### config.mk
export PLATFORM = ihp-sg13g2
export DESIGN_NAME = message_read_sched
export DESIGN_NICKNAME = d
export VERILOG_FILES = /design/src/rtl/message_read_sched.sv
export SDC_FILE = /design/constraint.sdc
export NUM_CORES = 1
export LEC_CHECK = 0
export ABC_AREA = 0
export BUFFER_PORTS_ARGS = -buffer_cell sg13g2_buf_2
export CORE_UTILIZATION = 54
export CTS_CLUSTER_SIZE = 5
export DETAILED_ROUTE_END_ITERATION = 8
export PLACE_DENSITY = 0.86
export SLEW_MARGIN = 30
export SYNTH_ARGS = -nofsm -noshare
export SYNTH_HDL_FRONTEND = slang
export SYNTH_SLANG_ARGS = --single-unit
### constraint.sdc
create_clock -name clk -period 1.5 [get_ports clk]
set_input_delay 0.15 -clock clk [delete_from_list [all_inputs] [get_ports clk]]
set_output_delay 0.15 -clock clk [all_outputs]
set_load 0.1 [all_outputs]
### src/rtl/message_read_sched.sv
// Message read scheduler: fetches each stored message's start/end
// addresses from the location store and streams its byte addresses.
module message_read_sched #(
  parameter int DATA_WIDTH  = 5,
  parameter int NUM_MESSAGE = 10,
  parameter int IDX_WIDTH   = 4
) (
  input  logic                  clk,
  input  logic                  rst,
  input  logic                  msg_done_i,
  input  logic [DATA_WIDTH-1:0] loc_data_i,
  input  logic                  addr_ready_i,
  output logic                  re_o,
  output logic                  read_start_o,
  output logic                  read_end_o,
  output logic [IDX_WIDTH-1:0]  read_index_o,
  output logic                  addr_valid_o,
  output logic [DATA_WIDTH-1:0] addr_o,
  output logic                  sop_o,
  output logic                  eop_o,
  output logic [IDX_WIDTH:0]    pending_o,
  output logic                  full_o,
  output logic                  overflow_o
);

  typedef enum logic [1:0] {
    IDLE,
    GET_START,
    GET_END,
    STREAM
  } state_t;

  localparam logic [IDX_WIDTH:0] FULL_CNT =
    (IDX_WIDTH+1)'(NUM_MESSAGE);
  localparam logic [IDX_WIDTH-1:0] LAST_IDX =
    IDX_WIDTH'(NUM_MESSAGE - 1);

  state_t                state_q, state_d;
  logic [IDX_WIDTH:0]    pend_q, pend_d;
  logic [IDX_WIDTH-1:0]  rd_idx_q, rd_idx_d;
  logic [DATA_WIDTH-1:0] cur_q, cur_d;
  logic [DATA_WIDTH-1:0] end_q, end_d;
  logic                  first_q, first_d;
  logic                  endcap_q, endcap_d;
  logic                  ovf_q, ovf_d;
  logic                  last_beat;
  logic                  release_w;

  assign pending_o  = pend_q;
  assign full_o     = (pend_q == FULL_CNT);
  assign overflow_o = ovf_q;

  // Register bank for state, counters and captured addresses
  always_ff @(posedge clk or negedge rst) begin
    if (!rst) begin
      state_q  <= IDLE;
      pend_q   <= '0;
      rd_idx_q <= '0;
      cur_q    <= '0;
      end_q    <= '0;
      first_q  <= 1'b0;
      endcap_q <= 1'b0;
      ovf_q    <= 1'b0;
    end else begin
      state_q  <= state_d;
      pend_q   <= pend_d;
      rd_idx_q <= rd_idx_d;
      cur_q    <= cur_d;
      end_q    <= end_d;
      first_q  <= first_d;
      endcap_q <= endcap_d;
      ovf_q    <= ovf_d;
    end
  end

  // Next-state, read requests and address stream generation
  always_comb begin
    state_d      = state_q;
    rd_idx_d     = rd_idx_q;
    cur_d        = cur_q;
    end_d        = end_q;
    first_d      = first_q;
    endcap_d     = endcap_q;
    re_o         = 1'b0;
    read_start_o = 1'b0;
    read_end_o   = 1'b0;
    read_index_o = '0;
    addr_valid_o = 1'b0;
    addr_o       = '0;
    sop_o        = 1'b0;
    eop_o        = 1'b0;
    last_beat    = 1'b0;
    release_w    = 1'b0;
    unique case (state_q)
      IDLE: begin
        if (pend_q != '0) state_d = GET_START;
      end
      GET_START: begin
        re_o         = 1'b1;
        read_start_o = 1'b1;
        read_index_o = rd_idx_q;
        state_d      = GET_END;
      end
      GET_END: begin
        re_o         = 1'b1;
        read_end_o   = 1'b1;
        read_index_o = rd_idx_q;
        // start data answers the GET_START request now
        cur_d        = loc_data_i;
        first_d      = 1'b1;
        endcap_d     = 1'b1;
        state_d      = STREAM;
      end
      STREAM: begin
        if (endcap_q) begin
          // end data answers the GET_END request now
          end_d    = loc_data_i;
          endcap_d = 1'b0;
        end else begin
          last_beat    = (cur_q == end_q);
          addr_valid_o = 1'b1;
          addr_o       = cur_q;
          sop_o        = first_q;
          eop_o        = last_beat;
          if (addr_ready_i) begin
            cur_d   = cur_q + 1'b1;
            first_d = 1'b0;
            if (last_beat) begin
              release_w = 1'b1;
              state_d   = IDLE;
              rd_idx_d  = (rd_idx_q == LAST_IDX) ?
                '0 : rd_idx_q + 1'b1;
            end
          end
        end
      end
      default: state_d = IDLE;
    endcase
  end

  // Pending count and sticky overflow
  always_comb begin
    pend_d = pend_q;
    ovf_d  = ovf_q;
    if (msg_done_i && !release_w) begin
      if (full_o) ovf_d = 1'b1;
      else pend_d = pend_q + 1'b1;
    end else if (!msg_done_i && release_w) begin
      pend_d = pend_q - 1'b1;
    end
  end

endmodule

Word-level counts from Yosys, hierarchy flattened
Cells that the tools add are included.

Mux-type cells: 32. $add $sub $neg: 4. Reduce and logical (&&, ||, !) cells: 15. Equal/unequal tests: 11. Bitwise operators: 1.

Operator list (count): 2-to-1 mux 5 bit (7); 2-to-1 mux 1 bit (15); adder 5 x 1 -> 5 bit, second input constant (2); != test 2 bit, second input constant (5); one-hot mux 5 bit (2 select lines) (1); 2-to-1 mux 2 bit (4); 2-to-1 mux 4 bit (2); one-hot mux 2 bit (4 select lines) (1); AND reduction 4 bit (2); AND reduction 2 bit (3); == test 5 x 4 -> 1 bit, second input constant (1); == test 5 bit (1); nonzero test 5 bit (1); subtractor 5 x 1 -> 5 bit, second input constant (1); adder 4 x 1 -> 4 bit, second input constant (1); == test 2 bit, second input constant (2); == test 4 bit, second input constant (1); one-hot mux 1 bit (2 select lines) (2); nonzero test 2 bit (2); AND reduction 3 bit (1); == test 2 x 1 -> 1 bit, second input constant (1); logical AND 1 bit (2); zero test 1 bit (2); zero test 2 bit (1); other kinds (2) (2).

Bits in registers: 24. Output and inout bits: 22.

Logic depth before layout (Yosys ltp)
Gate-level depths: netlist of the first run.

Depth in word-level cells: 9. Mapped depth: 6.

Worst setup path before layout of the first run
No wires, ideal clock.

Path kind: register to output. Start point: register state_q[0]. End point: output port read_index_o[0]. Data arrival time: 1.901 ns. Stages on the path, launching flop included: 5. Setup slack: -0.551 ns. Path through: dfrbpq_1 inv_1 nor2_1 or2_1 and2_1.

Longest elaborated chain between the ends: 3.

RTL lines: from (decl) (line 38) `state_t state_q, state_d;`; from (signal assigned) (line 65) `state_q <= state_d;`; == test 2 bit / == test 2 x 1 -> 1 bit (equally long branches) (line 94) `unique case (state_q)`; OR reduction 2 bit (no source line) *; 2-to-1 mux 4 bit * (line 94); to (decl) (line 16) `output logic [IDX_WIDTH-1:0] read_index_o,`.

Every way passes the cells marked *; elsewhere a longest branch is shown, timed or not.

Final worst setup path of the first run
Start point: register cur_q[0]. End point: output port eop_o.

Longest elaborated chain between the ends: 3.

RTL lines: from (decl) (line 41) `logic [DATA_WIDTH-1:0] cur_q, cur_d;`; from (signal assigned) (line 68) `cur_q <= cur_d;`; == test 5 bit (line 120) `last_beat = (cur_q == end_q);`; 2-to-1 mux 1 bit; 2-to-1 mux 1 bit (line 94); to (decl) (line 20) `output logic eop_o,`.

Every way passes these cells.

==> impl_results.md, run 1 <==
- Initial antenna violation count: 0
- Clk slew on worst S/H paths: 70 ps
- Fill cell count: 217
- Switching Share: 49.2%
- Hold Path Depth: 2
- Metal3 Routed Length: 2020 um
- CTS tree: done
- # Taps: 0
- DP HPWL: 3730 um
- ANT cells: 0
- Fin worst setup slack: 117 ps
- Synth-to-Final Area Change: 14.6%
- Metal4 Wirelength: 316 um
- Worst-margin pin slew: 260 ps
- TritonCTS buffer count: 5
- Final setup fails: 0
- GR Util All Layers: 6.68%
- # IOs: 31
- # DRC: 0
- Share of the cycle needed by the critical path after routing: 92.2%
- Layout Cells excl Fill: 180
- Top FF cell, synth: dfrbpq_1
- Hold Slack: 154 ps
- Flop2flop setup slack: 310 ps
- Final instance area: 0.00275 mm^2
- Worst vdd ir: 17.9 mV
- Buffers and inverters on the worst path: 1
- Post-DR wirelength/cell: 26.2 um
- Largest area contributor in the netlist: dfrbpq_1
- Footprint of the multi-input gates: 0.00115 mm^2
- R2R depth: 5
- Ys Warns: 1
- Vias per cell: 6.67
- Status: finished, final reports clean
- FMAX: 723 MHz
- Final antenna-violating net count: 0
- Pwr dens: 1320 mW/mm^2
- Worst path max stage delay: 280 ps
- Post-Syn Instances: 142
- Die X-Extent: 102 um
- Chip Height: 102 um
- Final hold vios: 0
- Crit path depth: 5
- Clk pwr share: 5.3%
- Routed Metal2 length: 2390 um
- DR vias: 1,200
- Vias in the first global route: 1,161
- CP startpoint kind: flip-flop
- Drt initial violations: 119
- Sequential cell fraction of total power: 40.4%
- Seq cells post-synth: 24
- Syn avg cell area: 16.9 um^2
- R2r startpoint: cur_q[0]$_DFFE_PN0P_
- Int Power: 1.85 mW
- Crit end category: output port
- Delay-heaviest family, CP: simple AND/OR/NAND/NOR gates
- Post-layout min period: 1380 ps
- Final Skew: 8.36 ps
- # rows: 17
- Sequential fraction of the synthesis area: 49.0%
- Dpl cell area: 0.00269 mm^2
- Hold Path Origin: loc_data_i[0]
- DRT Pass-1 Iters: 4
- Cells along the critical path: xnor2_1 > nand3_1 > nor2_1 > and2_1 > buf_4
- H-Tree Level Count: 2
- Final GP Congestion: 0.501
- Arrival time worst endpoint: 1230 ps
- Net Sw Power: 1.79 mW
- Detailed Route WL: 4720 um
- Root Driver: buf_2
- Post-synth cell types: 27
- Max clock buf depth: 2
- Most frequent cell after synthesis: dfrbpq_1
- First-pass GRT wire length: 7580 um
- Yosys top cell area share: 49.0%
- Lkg Pwr: 111 nW
- Crit path max fanout: 6
- Worst Path Required: 1350 ps
- Clock latency at the later pin of the worst-skew pair: 200 ps
- Initial Utilization: 56.4%
- Core area: 0.00426 mm^2
- Hold_buf cts: 0
- Relative slew slack: 89.6%
- Reg area: 0.00118 mm^2
- Layout Utilization: 64.6%
- Crit-path slowest cell: dfrbpq_1
- Final setup TNS: 0 ps
- Ranking of synthesized cells by area: dfrbpq_1 (49%), xnor2_1 (6.7%), mux2_1 (6.0%)
- Post-synth top cells: dfrbpq_1 (24), and2_1 (15), xnor2_1 (11)
- NumNets Final: 191
- Placed insts: 175
- Fin. max-slew vios: 0
- MaxCap Viol Count: 0
- Setup CP Type: reg2out
- Syn_nets: 151
- Max-fanout violation count: 0
- Clock sink count: 24
- Die Area: 0.0103 mm^2
- Port Buf Inserts: 30
- RR Endpoint: pending_o[4]$_DFFE_PN0P_
- Largest net degree at the start of global routing: 9
- Area of the mapped netlist: 0.00240 mm^2
- RSZ-0062 raised after global routing: no
- Comb power frac: 54.3%
- Total grt overflow: 0
- Hold Crit Class: in2reg
- Post-Place Setup Slack: 331 ps
- Total Power: 3.64 mW
- Share of layout cells above drive strength 1: 23.9%
- Min-Delay Endpoint: end_q[0]$_DFFE_PN0P_
power groups by stage:
stage	Clock (mW)	Combinational, mW	Sequential, mW
finish	0.193	1.98	1.47
global route	0.221	2.08	1.50
global placement	0	1.94	1.46
floorplan	0	1.33	1.69
CTS	0.195	1.98	1.47
detailed placement	0	1.97	1.48
sequential cells by signal, summed over array words and instances, names as in the netlist:
signal and cells:
cur_q 5, end_q 5, pending_o 5, rd_idx_q 4, state_q 2, endcap_q 1
first_q 1, overflow_o 1
kinds of logic (layout without fill, tap and decap cells):
group	Yosys count	after routing	synth area share, %
AND/OR/NAND/NOR	60	60	23.7
flip-flops	24	24	49.0
XOR/XNOR	12	12	7.26
multiplexers	8	8	6.05
AO/OA/AOI/OAI	26	26	10.5
buffers and inverters	12	50	3.55
worst max path at each step:
| stage | from | end | slack (ps) |
|---|---|---|---|
| after floorplan | state_q[0]$_DFFE_PN0P_ | read_index_o[0] | -70 |
| after global placement | cur_q[3]$_DFFE_PN0P_ | eop_o | 350 |
| after detailed placement | cur_q[0]$_DFFE_PN0P_ | eop_o | 330 |
| after CTS | cur_q[0]$_DFFE_PN0P_ | eop_o | 90 |
| after global routing | cur_q[0]$_DFFE_PN0P_ | eop_o | 8 |
| final | cur_q[0]$_DFFE_PN0P_ | eop_o | 120 |
layout by cell type (no fill, tap or decap), types with 3 or more instances in the layout:
cell type	instances
o21ai_1	10
mux2_1	8
xnor2_1	11
buf_2	32
nor2_1	3
a21oi_1	9
a22oi_1	5
and2_1	15
nor2b_1	3
inv_1	9
nand3_1	7
nor3_1	3
buf_4	3
buf_1	5
nand4_1	4
nand2b_1	3
dfrbpq_1	24
nand2_1	5
or2_1	4
timing repair:
action | in CTS | in global routing
endpoints found under the setup margin | 0 | 3
setup buffers | 0 | 0
resized for setup | 0 | 3
hold endpoints to repair | 0 | 0
routing by layer:
| layer | global-route usage (%) | share of wire, % | vias to the layer above |
|---|---|---|---|
| Metal1 | - | - | 587 |
| Metal2 | 18.3 | 50 | 547 |
| Metal3 | 9.43 | 43 | 66 |
| Metal4 | 0.235 | 6.7 | 0 |
| Metal5 | 0 | 0 | - |
cell type report:
type	count	share of cell area [%]
Clock buffer	5	1.65
Multi-Input combinational cell	106	41.8
Inverter	10	2.04
Timing Repair Buffer	35	11.8
Sequential cell	24	42.7
No activity file was read; power rests on OpenSTA's default activity.
==> run 2: changes to the inputs <==
--- a/config.mk
+++ b/config.mk
@@ -6,5 +6,5 @@
 export NUM_CORES = 1
 export LEC_CHECK = 0
-export ABC_AREA = 0
+export ABC_AREA = 1
 export BUFFER_PORTS_ARGS = -buffer_cell sg13g2_buf_2
 export CORE_UTILIZATION = 54
==> constraint.sdc (replaced) <==
create_clock -name clk -period 1.5 [get_ports clk]
set_input_delay 0.075 -clock clk [delete_from_list [all_inputs] [get_ports clk]]
set_output_delay 0.075 -clock clk [all_outputs]
set_load 0.1 [all_outputs]
==> run 2 against run 1 <==
Compared with the run above:
- core utilization is 2.2 points higher
- cell count increased by 16%
- register-to-register slack lost 190 ps
- power fell by 4.1%
- clock power rose by 18%
- combinational power decreased by 8%
- via count rose by 4.5%
- sequential power hardly changed
- hold slack worse by 110 ps
- synthesized cell count grew 18%
- critical path type is now reg2reg
- highest routed layer unchanged
==> impl_results.md, run 2 <==
- Largest area contributor in the netlist: dfrbpq_1 (unchanged)
- Port Buf Inserts: 30 (unchanged)
- Most frequent cell after synthesis: inv_1 (was dfrbpq_1)
- Crit path max fanout: 7 (was 6)
- Ys Warns: 1 (unchanged)
- Delay-heaviest family, CP: simple AND/OR/NAND/NOR gates (unchanged)
- DP HPWL: 3720 um (was 3730 um)
- Most numerous cell on the critical path: nand2_1
- Crit-path slowest cell: dfrbpq_2 (was dfrbpq_1)
- Final setup fails: 0 (unchanged)
- Clk slew on worst S/H paths: 70 ps (about the same)
- Hold Path Origin: loc_data_i[3] (was loc_data_i[0])
- Total grt overflow: 0 (unchanged)
- DRT Pass-1 Iters: 4 (unchanged)
- DR vias: 1,254 (was 1,200)
- Max clock buf depth: 2 (unchanged)
- TritonCTS buffer count: 5 (unchanged)
- Most frequent cells in the layout: buf_2 (35), inv_1 (32), dfrbpq_1 (23), nor2_1 (15), nand2_1 (15) (was buf_2 (32), dfrbpq_1 (24), and2_1 (15), xnor2_1 (11), o21ai_1 (10))
- Die Area: 0.0104 mm^2 (was 0.0103 mm^2)
- Ranking of synthesized cells by area: dfrbpq_1 (49%), inv_1 (7.7%), nor2_1 (7.5%) (was dfrbpq_1 (49%), xnor2_1 (6.7%), mux2_1 (6.0%))
- Hold Crit Class: in2reg (unchanged)
- RSZ-0062 raised after global routing: no (unchanged)
- RR Endpoint: pending_o[3]$_DFFE_PN0P_ (was pending_o[4]$_DFFE_PN0P_)
- R2R depth: 11 (was 5)
- Crit path depth: 11 (was 5)
- Metal2 global-route usage: 18.7% (was 18.3%)
- Fin. max-slew vios: 0 (unchanged)
- Post-DR wirelength/cell: 21.9 um (was 26.2 um)
- Final hold vios: 0 (unchanged)
- Cells along the critical path: nand2_2 > nor2_2 > nand4_1 > buf_1 > a21oi_1 > a21oi_2 > nand2_1 > nand2_1 > nand2_1 > nand3_1 > nand2_1 (was xnor2_1 > nand3_1 > nor2_1 > and2_1 > buf_4)
- Most common cell after layout, fill and taps aside: buf_2 (unchanged)
- Vias in the first global route: 1,252 (was 1,161)
- First-pass GRT wire length: 7500 um (was 7580 um)
- Hold Slack: 45.5 ps (was 154 ps)
- Layout Utilization: 66.8% (was 64.6%)
- Post-layout min period: 1380 ps (about the same)
- Sequential fraction of the synthesis area: 48.7% (was 49.0%)
- Area of the mapped netlist: 0.00241 mm^2 (was 0.00240 mm^2)
- MaxCap Viol Count: 0 (unchanged)
- CTS tree: done (unchanged)
- Hold Path Depth: 3 (was 2)
- Worst Path Required: 1600 ps (was 1350 ps)
- Drt initial violations: 119 (unchanged)
- Chip Height: 102 um (about the same)
- Worst vdd ir: 10.7 mV (was 17.9 mV)
- ANT cells: 0 (unchanged)
- Crit end category: flip-flop (was output port)
- Setup CP Type: reg2reg (was reg2out)
- Top FF cell, synth: dfrbpq_1 (unchanged)
- Postcts setup bufs: 0 (unchanged)
- Synth-to-Final Area Change: 17.7% (was 14.6%)
- CP startpoint kind: flip-flop (unchanged)
- Hold_buf cts: 0 (unchanged)
- Max-fanout violation count: 0 (unchanged)
- GR Util All Layers: 6.55% (was 6.68%)
- Syn_nets: 176 (was 151)
- NumNets Final: 217 (was 191)
- Global route hottest layer: Metal2 (unchanged)
- Syn avg cell area: 14.5 um^2 (was 16.9 um^2)
- Buffers and inverters on the worst path: 1 (unchanged)
- FMAX: 727 MHz (was 723 MHz)
- Detailed Route WL: 4580 um (was 4720 um)
- Flop2flop setup slack: 120 ps (was 310 ps)
- # Taps: 0 (unchanged)
- Share of the cycle needed by the critical path after routing: 91.7% (was 92.2%)
- Relative slew slack: 88.7% (was 89.6%)
- Routing usage on Metal4: 0% (was 0.235%)
- Worst path max stage delay: 260 ps (was 280 ps)
- CTS resizes: 0 (unchanged)
- Seq cells post-synth: 24 (unchanged)
- Post-synth cell types: 21 (was 27)
- Metal3 usage: 8.91% (was 9.43%)
- Post-synth top cells: inv_1 (34), nor2_1 (25), dfrbpq_1 (24) (was dfrbpq_1 (24), and2_1 (15), xnor2_1 (11))
- Share of layout cells above drive strength 1: 28.2% (was 23.9%)
- Arrival time worst endpoint: 1470 ps (was 1230 ps)
- H-Tree Level Count: 2 (unchanged)
- Die X-Extent: 102 um (about the same)
- Initial antenna violation count: 0 (unchanged)
- Total Power: 3.49 mW (was 3.64 mW)
- Core area: 0.00426 mm^2 (unchanged)
- Clock latency at the later pin of the worst-skew pair: 210 ps (was 200 ps)
- Final Skew: 4.11 ps (was 8.36 ps)
- Initial Utilization: 56.7% (was 56.4%)
- # rows: 17 (unchanged)
- # DRC: 0 (unchanged)
- Clock sink count: 24 (unchanged)
- Pwr dens: 1230 mW/mm^2 (was 1320 mW/mm^2)
- R2r startpoint: state_q[0]$_DFFE_PN0P_ (was cur_q[0]$_DFFE_PN0P_)
- Lkg Pwr: 101 nW (was 111 nW)
- Final antenna-violating net count: 0 (unchanged)
- Yosys top cell area share: 48.7% (was 49.0%)
- Min-Delay Endpoint: cur_q[3]$_DFFE_PN0P_ (was end_q[0]$_DFFE_PN0P_)
- Final GP Congestion: 0.491 (was 0.501)
- Root Driver: buf_2 (unchanged)
- Vias per cell: 6.00 (was 6.67)
- Worst-margin pin slew: 284 ps (was 260 ps)
- Post-Syn Instances: 167 (was 142)
- # IOs: 31 (unchanged)
- Largest net degree at the start of global routing: 9 (unchanged)
- Status: finished, final reports clean (unchanged)
==> run 2: changes by cell type after synthesis, sizes merged, moves of 5 or more <==
cell   previous run  this run
inv              10        35
mux2              8         3
nand2             6        21
nor2              4        27
and2             16         0
or2               5         0
==> run 2: layer usage <==
metal | wire (um) | vias to the layer above
Metal1 | - | 638
Metal2 | 2540 | 558
Metal3 | 1780 | 58
Metal4 | 258 | 0
Metal5 | 0 | -
==> run 2: worst min-delay path: stages <==
cell     delay [ps]
buf_2            60
nand2_1          40
a22oi_1          50
==> run 2: where the power goes <==
part	internal, mW	switching (mW)
Clock	0.0891	0.139
Sequential	1.26	0.176
Combinational	0.470	1.35
==> run 2: cells by family (layout without fill, tap and decap cells) <==
| logic type | count (synthesis) | count (layout) | synth area share [%] |
|---|---|---|---|
| AND/OR/NAND/NOR | 69 | 69 | 24.0 |
| buffers and inverters | 35 | 77 | 7.96 |
| AO/OA/AOI/OAI | 24 | 24 | 9.83 |
| flip-flops | 24 | 24 | 48.7 |
| XOR/XNOR | 12 | 12 | 7.21 |
| multiplexers | 3 | 3 | 2.25 |
==> run 2: worst max path at each step <==
| stage | slack (ps) | from | end |
|---|---|---|---|
| final | 120 | state_q[0]$_DFFE_PN0P_ | pending_o[3]$_DFFE_PN0P_ |
| after global routing | 4 | state_q[1]$_DFFE_PN0P_ | pending_o[3]$_DFFE_PN0P_ |
| after CTS | 150 | state_q[1]$_DFFE_PN0P_ | pending_o[3]$_DFFE_PN0P_ |
| after detailed placement | 190 | state_q[0]$_DFFE_PN0P_ | pending_o[3]$_DFFE_PN0P_ |
| after global placement | 210 | state_q[0]$_DFFE_PN0P_ | pending_o[4]$_DFFE_PN0P_ |
| after floorplan | -200 | state_q[0]$_DFFE_PN0P_ | pending_o[4]$_DFFE_PN0P_ |
==> run 2: area by class of cell <==
cell class                      instances  area [um^2]
Fill cell                             232         1410
Sequential cell                        24         1180
Multi-Input combinational cell        108         1100
Timing Repair Buffer                   34          301
Inverter                               35          196
Clock buffer                            8         67.1
==> run 2: through the flow <==
stage | setup slack [ps] | instances | setup TNS [ps] | instance area [um^2]
2_1_floorplan | -198 | 167 | -1820 | 2470
3_3_place_gp | 205 | 201 | 0 | 2780
3_5_place_dp | 186 | 201 | 0 | 2780
4_1_cts | 147 | 209 | 0 | 2840
5_1_grt | 3.54 | 209 | 0 | 2840
6_report | 124 | 209 | 0 | 2840
